## config.mk

```make
export PLATFORM = ihp-sg13g2
export DESIGN_NAME = lsu_ctrl
export DESIGN_NICKNAME = d
export VERILOG_FILES = /design/src/rtl/lsu_pkg.sv /design/src/rtl/lsu_ld_ext.sv /design/src/rtl/lsu_ctrl.sv
export SDC_FILE = /design/constraint.sdc
export NUM_CORES = 1
export LEC_CHECK = 0
export ABC_AREA = 1
export ABC_CLOCK_PERIOD_IN_PS = 2800
export BUFFER_PORTS_ARGS = -buffer_cell sg13g2_buf_2
export CORE_MARGIN = 35
export CORE_UTILIZATION = 41
export CTS_BUF_LIST = sg13g2_buf_16
export CTS_CLUSTER_DIAMETER = 200
export CTS_CLUSTER_SIZE = 4
export DETAILED_ROUTE_END_ITERATION = 8
export PLACE_DENSITY = 0.65
export SYNTH_ARGS = -nofsm -noshare
export SYNTH_HDL_FRONTEND = slang
export SYNTH_SLANG_ARGS = --single-unit
export TNS_END_PERCENT = 1
```

## constraint.sdc

```tcl
create_clock -name i_clk -period 2.8 [get_ports i_clk]
set_clock_uncertainty 0.15 [all_clocks]
set_input_delay 0.56 -clock i_clk [delete_from_list [all_inputs] [get_ports i_clk]]
set_output_delay 0.56 -clock i_clk [all_outputs]
set_load 0.1 [all_outputs]
```

## src/rtl/lsu_pkg.sv

```systemverilog
// Shared types and helpers for the load/store sequencer: FSM states,
// access-size mask encodings and the alignment/legality check.
package lsu_pkg;

    typedef enum logic [1:0] {
        ST_IDLE = 2'd0,
        ST_REQ  = 2'd1,
        ST_WAIT = 2'd2,
        ST_DONE = 2'd3
    } lsu_state_e;

    localparam logic [3:0] MASK_B = 4'b0001;
    localparam logic [3:0] MASK_H = 4'b0011;
    localparam logic [3:0] MASK_W = 4'b1111;

    // Legal means a known size code whose bytes all fall inside one word.
    function automatic logic lsu_align_chk(input logic [1:0] off, input logic [3:0] mask);
        logic legal;
        case (mask)
            MASK_B:  legal = 1'b1;
            MASK_H:  legal = ~off[0];
            MASK_W:  legal = (off == 2'b00);
            default: legal = 1'b0;
        endcase
        return legal;
    endfunction

endpackage

```

## src/rtl/lsu_ld_ext.sv

```systemverilog
// Load data extraction: shifts the addressed bytes down to bit 0 and
// sign- or zero-extends them according to the access size.
module lsu_ld_ext
    import lsu_pkg::*;
(
    input  logic [31:0] i_word,
    input  logic [1:0]  i_off,
    input  logic [3:0]  i_mask,
    input  logic        i_un,
    output logic [31:0] o_data
);

    logic [31:0] w_shift;

    assign w_shift = i_word >> {i_off, 3'b000};

    always_comb begin
        o_data = w_shift;
        case (i_mask)
            MASK_B:  o_data = {{24{w_shift[7] & ~i_un}}, w_shift[7:0]};
            MASK_H:  o_data = {{16{w_shift[15] & ~i_un}}, w_shift[15:0]};
            default: o_data = w_shift;
        endcase
    end

endmodule

```

## src/rtl/lsu_ctrl.sv

```systemverilog
// Load/store sequencer: stalls the single-cycle core while one byte-enabled
// memory request is issued and, for loads, the read response is awaited.
module lsu_ctrl
    import lsu_pkg::*;
#(
    parameter int TIMEOUT = 16
) (
    input  logic        i_clk,
    input  logic        i_rst_n,
    input  logic        i_ld,
    input  logic        i_st,
    input  logic [31:0] i_addr,
    input  logic [31:0] i_wdata,
    input  logic [3:0]  i_mask,
    input  logic        i_mem_un,
    output logic        o_stall,
    output logic        o_req,
    input  logic        i_ready,
    output logic        o_we,
    output logic [31:0] o_addr,
    output logic [3:0]  o_be,
    output logic [31:0] o_wdata,
    input  logic        i_rvalid,
    input  logic [31:0] i_rdata,
    output logic [31:0] o_ld_data,
    output logic        o_ld_vld,
    output logic        o_err,
    output lsu_state_e  o_dbg_state
);

    localparam logic [7:0] TO_LAST = 8'(TIMEOUT - 1);

    // Request port: o_req holds with fixed we/addr/be/wdata until the cycle
    // where o_req & i_ready are both high; that cycle is the only transfer.
    lsu_state_e  r_state, w_next;
    logic        r_we, r_un, r_to, r_ld_vld;
    logic [31:0] r_addr, r_wdata, r_ld_data;
    logic [3:0]  r_be, r_mask;
    logic [1:0]  r_off;
    logic [7:0]  r_cnt;
    logic        w_any, w_legal, w_start, w_bad, w_timeout;
    logic [31:0] w_ext;

    assign w_any   = i_ld | i_st;
    assign w_legal = lsu_align_chk(i_addr[1:0], i_mask) & ~(i_ld & i_st);
    assign w_start = (r_state == ST_IDLE) & w_any & w_legal;
    assign w_bad   = (r_state == ST_IDLE) & w_any & ~w_legal;

    // Completion in the same cycle as the last counted cycle wins over abort.
    assign w_timeout = (r_cnt == TO_LAST) &
                       (((r_state == ST_REQ) & ~i_ready) | ((r_state == ST_WAIT) & ~i_rvalid));

    always_ff @(posedge i_clk or negedge i_rst_n) begin
        if (!i_rst_n) begin
            r_state <= ST_IDLE;
        end else begin
            r_state <= w_next;
        end
    end

    always_comb begin
        w_next  = r_state;
        o_stall = 1'b0;
        o_req   = 1'b0;
        o_err   = w_bad;
        case (r_state)
            ST_IDLE: begin
                o_stall = w_start;
                if (w_start) w_next = ST_REQ;
            end
            ST_REQ: begin
                o_stall = 1'b1;
                o_req   = 1'b1;
                if (i_ready)        w_next = r_we ? ST_DONE : ST_WAIT;
                else if (w_timeout) w_next = ST_DONE;
            end
            ST_WAIT: begin
                o_stall = 1'b1;
                if (i_rvalid || w_timeout) w_next = ST_DONE;
            end
            ST_DONE: begin
                o_err  = r_to;
                w_next = ST_IDLE;
            end
            default: w_next = ST_IDLE;
        endcase
    end

    always_ff @(posedge i_clk or negedge i_rst_n) begin
        if (!i_rst_n) begin
            r_we      <= 1'b0;
            r_addr    <= '0;
            r_be      <= '0;
            r_wdata   <= '0;
            r_off     <= '0;
            r_mask    <= '0;
            r_un      <= 1'b0;
            r_cnt     <= '0;
            r_to      <= 1'b0;
            r_ld_vld  <= 1'b0;
            r_ld_data <= '0;
        end else begin
            if (w_start) begin
                r_we    <= i_st;
                r_addr  <= {i_addr[31:2], 2'b00};
                r_be    <= i_mask << i_addr[1:0];
                r_wdata <= i_wdata << {i_addr[1:0], 3'b000};
                r_off   <= i_addr[1:0];
                r_mask  <= i_mask;
                r_un    <= i_mem_un;
                r_cnt   <= '0;
            end else if ((r_state == ST_REQ) || (r_state == ST_WAIT)) begin
                r_cnt <= r_cnt + 8'd1;
            end
            // Result registers are live for exactly the DONE cycle that follows.
            r_to      <= w_timeout;
            r_ld_vld  <= (r_state == ST_WAIT) & i_rvalid;
            r_ld_data <= ((r_state == ST_WAIT) & i_rvalid) ? w_ext : 32'd0;
        end
    end

    lsu_ld_ext u_ld_ext (
        .i_word (i_rdata),
        .i_off  (r_off),
        .i_mask (r_mask),
        .i_un   (r_un),
        .o_data (w_ext)
    );

    assign o_we        = r_we;
    assign o_addr      = r_addr;
    assign o_be        = r_be;
    assign o_wdata     = r_wdata;
    assign o_ld_data   = r_ld_data;
    assign o_ld_vld    = r_ld_vld;
    assign o_dbg_state = r_state;

endmodule
```

* Yosys cells after proc, flatten, opt, wreduce, memory -nomap -nowiden
Index checks and enable logic that the tools add are counted.
Operators by class: $add $sub $neg 1, equality and inequality tests 12, shifts and indexed selects 3, muxes and demuxes 14, bitwise operators 19, reductions and logical operators 7
Operators with widths (number):
- $pmux 32 s2 | 1
- $mux 32 | 1
- $shl 32x5->32 | 1
- $shr 32x5->32 | 1
- $mux 8 | 2
- $and 1x1->1 | 11
- $add 8x1->8 const B | 1
- $eq 4x1->1 const B | 2
- $eq 4x2->1 const B | 2
- $eq 8x4->1 const B | 1
- $mux 2 | 4
- $pmux 2 s4 | 1
- $not 1->1 | 6
- $eq 2x2->1 const B | 2
- $eq 4x4->1 const B | 1
- $logic_not 2->1 | 2
- $shl 4x2->4 | 1
- $mux 1 | 3
- $ne 3x3->1 const B | 1
- $pmux 1 s3 | 1
- $reduce_and 3->1 | 1
- $eq 2x1->1 const B | 1
- $logic_or 1x1->1 | 2
- $ne 2x1->1 const B | 1
- 5 further kinds | 6
Storage, ports and cells: flip-flop bits (word level) 118, bits of input ports 107, word-level logic and storage cells 68

* Logic depth before layout (Yosys ltp)
Gate-level depths: netlist (run 1).
depth in word-level cells 7, mapped depth 10, mapped depth without buffers 7

* Hierarchy
Synthesis (run 1) repeated with hierarchy kept, for this count alone.
Unflattened totals: cell total of the unflattened synthesis 749, area total of the unflattened synthesis 11005.9 µm²
By module, submodules not included:
- lsu_ctrl | instances 1, cells an instance 584, area an instance 9551.0 µm²
- lsu_ld_ext | instances 1, cells an instance 165, area an instance 1454.9 µm²

* Worst setup path before layout (run 1)
No wires, ideal clock.
path kind input to output, start point input i_addr[0], end point output o_stall, arrival 1.593 ns, slack 0.497 ns, stages 9, buffers on the path 4, cell sequence buf_2 > nand2_1 > o21ai_1 > nor2_1 > nand3_1 > buf_2 > buf_4 > buf_2 > nand2_1
Between the ends: cells in the longest elaborated chain, start to end 5
Ends and longest elaborated chain:
- from (decl) | RTL line lsu_ctrl.sv:12 | input logic [31:0] i_addr,
- $logic_not 2->1 or $not 1->1 (tied branches) | RTL line lsu_pkg.sv:22, lsu_pkg.sv:21
- $pmux 1 s3 (*) | RTL line lsu_pkg.sv:19 | case (mask)
- $and 1x1->1 (*) | RTL line lsu_ctrl.sv:45 | assign w_legal = lsu_align_chk(i_addr[1:0], i_mask) & ~(i_ld & i_st);
- $and 1x1->1 (*) | RTL line lsu_ctrl.sv:46 | assign w_start = (r_state == ST_IDLE) & w_any & w_legal;
- $pmux 1 s2 (*) | RTL line lsu_ctrl.sv:66 | case (r_state)
- to (decl) | RTL line lsu_ctrl.sv:16 | output logic o_stall,
Mark *: on every way between the ends. The rest lies on a longest branch, timed or not.

* Worst setup path after layout (run 1)
start point input i_addr[1], end point output o_stall
Between the ends: cells in the longest elaborated chain, start to end 5
Ends and longest elaborated chain:
- $logic_not 2->1 | RTL line lsu_pkg.sv:22 | MASK_W: legal = (off == 2'b00);
- $pmux 1 s3 | RTL line lsu_pkg.sv:19
- $and 1x1->1 | RTL line lsu_ctrl.sv:45
- $and 1x1->1 | RTL line lsu_ctrl.sv:46
- $pmux 1 s2 | RTL line lsu_ctrl.sv:66
No other way between the ends.

==> flow_summary_export.csv, run 1 <==
group,metric,value,unit
critical_path,worstReg2RegStart,"o_dbg_state[1]",
floorplanning,start_util,42.6,%
global_route,grt.overflow.total,0,
critical_path,arrival,1400,ps
layout,drive_above_1_share,28.2,%
power,power.density,676,nW/um^2
critical_path,ff2ff_setup_slack,1000,ps
sta,hold_viol,0,
yosys,synth.area.mux_share,1.20,%
yosys,synthSimpleGateAreaFrac,22.0,%
placed_design,dpl_cell_area,12700,sq um
hold_path,min_delay_worst_endpoint,"o_addr[10]",
hold_path,min_path_type,"reg -> reg",
critical_path,cp-start-kind,"input port",
layout,antennaDiodeCount,0,
yosys,ys.flop_type,"dfrbpq_1",
sta,timing.final.crit_share,75.3,%
layout,syn_to_final_growth,41.5,%
floorplanning,die_h,231,microns
floorplanning,rows,41,
routing,vias,5526,
clock_network,clk_pin_slew,20,ps
floorplanning,dieArea,53200,sq um
global_route,grt_max_degree,17,
critical_path,cp_top_family,"simple AND/OR/NAND/NOR gates",
clock_network,cts.path.max_buffers,3,
clock_network,hold_buffers,0,
yosys,syn_area,10600,sq um
floorplanning,ios,214,
floorplanning,n_tap_cell,0,
critical_path,crit_fanout,7,
routing,wirelength,30200,microns
routing,wl_metal2,15400,microns
layout,layoutNonFillerInstCount,1002,
global_route,grt_pass1_wl,43600,microns
critical_path,r2r_end,"o_addr[23]",
floorplanning,core_area,24800,sq um
sta,worst_pin_slew,298,ps
hold_path,hold-path-cell-count,2,
routing,vias_per_cell,5.51,
routing,firstDrtPassIters,4,
sta,slew_headroom,88.1,%
clock_network,root_buffer,"buf_16",
yosys,synth_top_cells_by_count,"nand2_1 (156), dfrbpq_1 (118), o21ai_1 (93), inv_1 (63), a21oi_1 (62)",
critical_path,cp-end-kind,"output pin",
global_route,grt_pass1_vias,5808,
yosys,synthDistinctLibCells,27,
yosys,synth.avg_cell_area,15.1,sq um
placed_design,dpl.hpwl,24700,microns
yosys,netlist.top_cell.by_area,"dfrbpq_1",
yosys,synth-compound-area-share,14.8,%
clock_network,clkLatencyLatePin,280,ps
yosys,synth.yosys.seq_area_share,54.7,%
routing,drtIter0Drc,196,
placed_design,routabilityCongestion,0.599,
critical_path,required,2090,ps
layout,n_fill_cell,1335,
routing,routed.top_layer,"Metal5",
clock_network,clock-sinks,118,
critical_path,crit_type,"in -> out",
routing,wl_metal3,14200,microns
routing,wire_per_inst,30.1,microns
power,peakVddDrop,17.0,mV
yosys,synth-seq-cells,118,
sta,fmaxAchievable,474,MHz
sta,setup-violations-final,0,
status,failed_checks,"max-fanout violations",
critical_path,cpPeakStageDelay,230,ps
power,power.leakage,0.737,uW
clock_network,cts_tree,"built",
yosys,synthTopCellsByArea,"dfrbpq_1 (55%), nand2_1 (11%), o21ai_1 (8.0%), a21oi_1 (5.3%), nand2b_1 (3.8%)",
layout,design_area,15000,sq um
clock_network,htreeDepth,5,
sta,report.final.slew_viol_count,0,
sta,fanout_violations,1,
yosys,synth_most_common_cell,"nand2_1",
clock_network,cts_made_buffers,49,
layout,nets,1101,
clock_network,cts.repair.resized,0,
yosys,ys_warn_count,1,
critical_path,cp_cell_sequence,"buf_2 -> inv_2 -> nand3_1 -> nand2_1 -> nand3_1 -> nand2_1 -> buf_2",
routing,ant_nets,0,
routing,dr_wl_metal4,509,microns
yosys,synth_comb_area_leader,"simple AND/OR/NAND/NOR gates",
sta,setup_tns,0,ps
routing,post-route-drc-count,0,
global_route,antenna_found_initial,0,
critical_path,cpMaxStageDelayCell,"buf_2",
critical_path,critPathBufInv,3,
flow_run,cap_violations,0,
yosys,synth_top_cell_area_share,54.7,%
placed_design,portBuffers,211,
sta,rsz0062_at_grt,"false",
global_route,track_usage,7.37,%
critical_path,ff2ff_path_depth,9,
placed_design,dp.cells,943,
yosys,synth_xor_area_share,0.137,%
status,outcome,"complete, but fails checks",
sta,period_needed,2110,ps
hold_path,min_from,"o_addr[10]",
critical_path,crit_start,"i_addr[1]",
clock_network,post-cts-setup-buffers,0,
yosys,synth_cells,698,
floorplanning,die_w,231,microns
[cell families after synthesis]
group / Yosys count
mux: 7
other cells: 1
simple gates: 295
compound gates: 166
flops: 118
xor+xnor: 1
buf+inv: 110
[registers in the layout, summed over array words and instances, names as in the netlist]
signal,cells
o_addr,30
o_be,4
o_dbg_state,2
o_ld_data,32
o_ld_vld,1
o_wdata,32
o_we,1
r_cnt,8
r_mask,4
r_off,2
r_to,1
r_un,1
[worst register-to-register path, stage by stage (launching register included)]
cell,delay [ps]
dfrbpq_1,220
inv_1,90
nand2_1,90
a21oi_1,120
nand3_1,250
buf_1,210
buf_1,150
buf_1,140
buf_1,150
o21ai_1,100
[metrics by stage]
stage          power (uW)  setup WS [ps]  util [%]  hold slack, ps
2_1_floorplan        5950            497         -             123
3_3_place_gp         6770            698      51.0             129
3_5_place_dp         6790            652      51.0             131
4_1_cts             10200            652      60.2             136
5_1_grt             10500            538      60.2             149
6_report            10100            691      60.2             136
[power breakdown]
| part | internal (uW) | switching (uW) |
|---|---|---|
| sequential | 3140 | 221 |
| combinational | 710 | 2690 |
| clock | 2540 | 808 |
[final cells by class]
cell class | instances | area [sq um] | area share (%)
clock inverter | 10 | 54.4 | 0.364
timing repair buffer | 288 | 2480 | 16.6
tie | 2 | 14.5 | 0.0971
clock buffer | 49 | 2220 | 14.9
multi-input combinational | 469 | 4040 | 27.0
sequential | 118 | 5780 | 38.7
inverter | 66 | 368 | 2.46
[per-layer routing]
metal   GRT usage, %  vias up
Metal5             0        -
Metal2          17.0     2523
Metal1             -     2925
Metal4             0        2
Metal3          12.8       76
[worst max-delay path by stage]
stage / end / depth (start not counted)
6_report: o_stall / 7
5_1_grt: o_stall / 6
3_3_place_gp: o_stall / 7
3_5_place_dp: o_addr[23] / 10
4_1_cts: o_stall / 7
2_1_floorplan: o_stall / 9
[cells in the final DEF, fill, tap and decap left out, types with 3 or more instances in the layout]
cell type  count
inv_1         73
o21ai_1       93
nand3_1       19
nor2b_1        5
buf_1         73
dfrbpq_1     118
and3_1         3
a21oi_2       10
nand2_1      156
nand2b_1      44
nor2_2         3
a21oi_1       62
buf_16        49
nor2_1        51
buf_2        215
mux2_1         7
nor3_1         9
Note: power is estimated with default switching activity, not from simulation.
==> run 2: changes to the inputs <==
ABC_CLOCK_PERIOD_IN_PS = 2100   (was 2800)
clock period = 2.1 ns   (was 2.8 ns; I/O delays follow)
==> flow_summary_export.csv, run 2 (same netlist as run 1, synthesis figures left out) <==
group,metric,value,unit
status,outcome,"complete, but fails checks",
status,failed_checks,"max-fanout violations",
power,power.density,897,nW/um^2
clock_network,cts_tree,"built",
critical_path,cpPeakStageDelay,210,ps
global_route,metal2_usage,16.6,%
sta,slew_headroom,85.6,%
sta,hold_viol,0,
clock_network,root_buffer,"buf_16",
floorplanning,ios,214,
sta,worst_pin_slew,362,ps
critical_path,arrival,1200,ps
layout,antennaDiodeCount,0,
global_route,grt.busiest_layer,"Metal2",
global_route,grt_pass1_vias,5662,
sta,period_needed,1770,ps
routing,post-route-drc-count,0,
floorplanning,rows,41,
layout,seq_area,5780,sq um
sta,rsz0062_at_grt,"false",
routing,wire_per_inst,28.8,microns
placed_design,routabilityCongestion,0.595,
sta,fin_hold_ws,133,ps
floorplanning,die_h,231,microns
critical_path,cp_top_family,"simple AND/OR/NAND/NOR gates",
sta,setup_tns,0,ps
critical_path,required,1530,ps
layout,n_fill_cell,1301,
routing,wirelength,29200,microns
clock_network,cts.path.max_buffers,3,
floorplanning,die_w,231,microns
floorplanning,core_area,24800,sq um
floorplanning,n_tap_cell,0,
clock_network,htreeDepth,5,
hold_path,min_path_type,"reg -> reg",
clock_network,cts.repair.resized,0,
flow_run,cap_violations,0,
routing,wl_metal2,15100,microns
sta,timing.final.crit_share,84.5,%
layout,final_cell_mix,"buf_2 (216), nand2_1 (155), dfrbpq_1 (118)",
power,power.leakage,0.739,uW
clock_network,post-cts-setup-buffers,0,
clock_network,cts_made_buffers,49,
routing,ant_nets,0,
routing,wl_metal3,13800,microns
global_route,track_usage,7.20,%
routing,vias_per_cell,5.30,
sta,fanout_violations,1,
critical_path,crit_type,"reg -> out",
routing,dr_wl_metal4,307,microns
critical_path,cp-end-kind,"output pin",
placed_design,dp.cells,955,
sta,fmaxAchievable,564,MHz
power,power_frac_comb,34.1,%
critical_path,critPathBufInv,2,
global_route,grt_pass1_wl,42700,microns
power,power_frac_seq,33.0,%
power,internal_power,8590,uW
placed_design,pre_cts_ws,271,ps
clock_network,clk_pin_slew,20,ps
layout,nets,1113,
clock_network,clkLatencyLatePin,280,ps
global_route,grt.metal3_usage,12.5,%
routing,vias,5371,
routing,drtIter0Drc,205,
power,switchingPower,4950,uW
layout,syn_to_final_growth,42.9,%
placed_design,dpl.hpwl,24400,microns
global_route,grt_max_degree,17,
global_route,antenna_found_initial,0,
layout,multi_input_area,4040,sq um
sta,report.final.slew_viol_count,0,
layout,drive_above_1_share,28.3,%
power,sw_frac_of_total,36.5,%
layout,layoutNonFillerInstCount,1014,
global_route,grt.overflow.total,0,
clock_network,clock-sinks,118,
placed_design,portBuffers,211,
routing,firstDrtPassIters,4,
floorplanning,start_util,42.6,%
power,p_clk_share,32.9,%
power,peakVddDrop,12.2,mV
layout,layout_commonest_cell,"buf_2",
sta,setup_ws,326,ps
floorplanning,dieArea,53200,sq um
critical_path,cp-start-kind,"flip-flop",
global_route,grtUsagemetal4,0,%
critical_path,cpMaxStageDelayCell,"dfrbpq_1",
clock_network,hold_buffers,0,
sta,setup-violations-final,0,
critical_path,crit_fanout,5,
critical_path,cp_cell_sequence,"inv_1 -> nand2_1 -> a21oi_1 -> nand3_1 -> nand2_2 -> buf_16",
-- run 2: cell types whose count changed in the layout (fill, tap and decap cells not counted) --
| cell | previous run | this run |
|---|---|---|
| buf_8 | 0 | 1 |
| nand2_2 | 2 | 3 |
| buf_1 | 73 | 82 |
| buf_16 | 49 | 50 |
| buf_2 | 215 | 216 |
| nand2_1 | 156 | 155 |
-- run 2: path summary, 6_finish.rpt --
path | start | slack, ps | endpoint | cells after the start
hold reg to reg | o_wdata[30] | 130 | o_wdata[30] | 2
setup reg to reg | o_dbg_state[0] | 460 | o_addr[28] | 10
max in group asynchronous | i_rst_n | 1060 | o_ld_data[29] | 3
setup / recovery | o_dbg_state[0] | 330 | o_stall | 6
min in group asynchronous | i_rst_n | 230 | o_addr[10] | 1
hold / removal | o_wdata[30] | 130 | o_wdata[30] | 2
-- run 2: metal layers --
metal / vias to the layer above / part of all wire, %
Metal3: 50 / 47
Metal1: 2951 / -
Metal2: 2370 / 52
Metal5: - / 0
Metal4: 0 / 1.1
-- run 2: stage by stage --
stage	cell area [sq um]	utilization, %	total power (uW)
3_5_place_dp	12800	51.6	9150
4_1_cts	15100	60.8	13600
6_report	15100	60.8	13500
5_1_grt	15100	60.8	14100
3_3_place_gp	12800	51.6	9140
2_1_floorplan	10600	-	7940
-- run 2: worst register-to-register path: stages (launching register included) --
cell and delay (ps):
dfrbpq_1 210, inv_1 90, nand2_1 110, a21oi_1 110
nand3_1 200, buf_1 170, buf_2 150, buf_1 150
buf_1 100, nand2_1 40, o21ai_1 40
-- run 2: power by group through the flow --
stage               combinational, uW  clock (uW)  sequential, uW
detailed placement               4660           0            4500
CTS                              4670        4490            4490
finish                           4620        4450            4470
floorplan                        1200           0            6740
global route                     4900        4610            4550
global placement                 4650           0            4490
-- run 2: area by class of cell --
class | count | share of cell area (%)
clock buffer | 49 | 14.7
clock inverter | 10 | 0.360
inverter | 66 | 2.44
multi-input combinational | 469 | 26.7
sequential | 118 | 38.3
tie | 2 | 0.0961
timing repair buffer | 300 | 17.4
==> run 3: changes to the inputs <==
ABC_CLOCK_PERIOD_IN_PS = 1450   (was 2100)
PLACE_DENSITY = 0.68   (was 0.65)
clock period = 1.45 ns   (was 2.1 ns; I/O delays follow)
==> flow_summary_export.csv, run 3 (same netlist as run 1, synthesis figures left out) <==
group,metric,value,unit
clock_network,clk_pin_slew,20,ps
floorplanning,core_area,24800,sq um
clock_network,root_buffer,"buf_16",
routing,ant_nets,0,
clock_network,cts.path.max_buffers,3,
hold_path,min_from,"i_addr[21]",
hold_path,min_delay_worst_endpoint,"o_addr[21]",
sta,fanout_violations,1,
routing,drtIter0Drc,238,
status,outcome,"complete, but fails checks",
power,p_clk_share,32.6,%
sta,rsz0062_at_grt,"true",
layout,final_cell_mix,"buf_2 (233), nand2_1 (151), dfrbpq_1 (116)",
placed_design,dpl_cell_area,13200,sq um
critical_path,arrival,980,ps
routing,post-route-drc-count,0,
critical_path,cp_cell_sequence,"buf_2 -> xnor2_1 -> nand2_2 -> buf_16",
critical_path,cp_top_family,"flip-flops",
routing,vias_per_cell,5.37,
routing,wire_per_inst,28.6,microns
floorplanning,start_util,42.6,%
status,failed_checks,"max-fanout violations",
floorplanning,dieArea,53200,sq um
global_route,antenna_found_initial,0,
flow_run,cap_violations,0,
critical_path,cp-end-kind,"output pin",
power,power.leakage,0.707,uW
critical_path,cp-start-kind,"flip-flop",
layout,layoutNonFillerInstCount,1042,
critical_path,crit_start,"o_dbg_state[0]",
layout,n_fill_cell,1325,
critical_path,crit_fanout,4,
sta,setup-violations-final,0,
layout,syn_to_final_growth,47.2,%
layout,nets,1139,
routing,vias,5597,
critical_path,ff2ff_setup_slack,80,ps
floorplanning,rows,41,
sta,timing.final.crit_share,98.2,%
clock_network,hold_buffers,0,
layout,layout_commonest_cell,"buf_2",
critical_path,worstReg2RegStart,"o_dbg_state[1]",
layout,design_area,15600,sq um
critical_path,cpMaxStageDelayCell,"dfrbpq_2",
routing,wl_metal2,15300,microns
power,power_frac_seq,32.7,%
power,power.density,1280,nW/um^2
global_route,grt_max_degree,17,
clock_network,cts_made_buffers,49,
power,sw_frac_of_total,36.6,%
sta,report.final.slew_viol_count,0,
sta,slew_headroom,90.4,%
sta,fmaxAchievable,702,MHz
floorplanning,die_h,231,microns
power,switchingPower,7270,uW
placed_design,dpl.hpwl,24700,microns
placed_design,dp.cells,971,
placed_design,routabilityCongestion,0.598,
critical_path,critPathBufInv,2,
power,internal_power,12600,uW
layout,drive_above_1_share,31.6,%
sta,setup_tns,0,ps
power,peakVddDrop,35.1,mV
clock_network,htreeDepth,5,
routing,firstDrtPassIters,4,
layout,multi_input_area,4070,sq um
power,power_frac_comb,34.6,%
layout,antennaDiodeCount,0,
global_route,grt_pass1_wl,43100,microns
routing,wirelength,29800,microns
global_route,grt.overflow.total,0,
critical_path,cpPeakStageDelay,200,ps
critical_path,r2r_end,"o_addr[13]",
hold_path,min_path_type,"in -> reg",
clock_network,clock-sinks,118,
floorplanning,ios,214,
floorplanning,n_tap_cell,0,
clock_network,clkLatencyLatePin,280,ps
critical_path,crit_type,"reg -> out",
global_route,grt_pass1_vias,5779,
hold_path,hold-path-cell-count,3,
sta,hold_viol,0,
critical_path,required,1010,ps
global_route,track_usage,7.22,%
layout,seq_area,5780,sq um
floorplanning,die_w,231,microns
critical_path,ff2ff_path_depth,9,
sta,period_needed,1420,ps
routing,dr_wl_metal4,283,microns
routing,wl_metal3,14200,microns
clock_network,cts_tree,"built",
sta,worst_pin_slew,241,ps
sta,fin_hold_ws,31.5,ps
placed_design,portBuffers,211,
==> run 3: stage by stage <==
step | total power (uW) | setup WS, ps | utilization [%]
2_1_floorplan | 11500 | -33.8 | -
3_3_place_gp | 13300 | 5.15 | 53.1
3_5_place_dp | 13400 | -75.0 | 53.1
4_1_cts | 19900 | 2.94 | 62.4
5_1_grt | 20500 | -83.2 | 62.6
6_report | 19900 | 26.1 | 62.6
==> run 3: layout make-up <==
cell class / instances / share of cell area, %
clock buffer: 49 / 14.3
timing repair buffer: 326 / 19.5
sequential: 118 / 37.2
clock inverter: 12 / 0.420
inverter: 66 / 2.45
tie: 2 / 0.0933
multi-input combinational: 469 / 26.1
==> run 3: worst min-delay path, cell delays in order <==
cell,delay (ps)
buf_2,60
inv_1,30
o21ai_1,50
==> run 3: what timing repair did <==
item / CTS / global route
pin swaps: 2 / 2
setup buffers: 6 / 5
endpoints found under the setup margin: 1 / 67
endpoints found under the hold margin: 0 / 0
resized for setup: 1 / 4
==> run 3: power by group through the flow <==
stage          clock (uW)  combinational (uW)  sequential [uW]
3_5_place_dp            0                6840             6530
6_report             6470                6880             6500
2_1_floorplan           0                1760             9770
3_3_place_gp            0                6790             6520
5_1_grt              6680                7260             6600
4_1_cts              6520                6890             6510
==> run 3: per-layer routing <==
layer   vias to the layer above  part of all wire (%)  GRT usage (%)
Metal5                        -                 0.027              0
Metal4                        4                  0.95              0
Metal3                       78                    48           12.8
Metal2                     2508                    51           16.4
Metal1                     3007                     -              -
==> run 3: worst max path at each step <==
stage,end,cells after the start
2_1_floorplan,o_stall,8
3_5_place_dp,o_addr[13],9
6_report,o_stall,4
3_3_place_gp,o_wdata[8],9
5_1_grt,o_stall,6
4_1_cts,o_stall,6
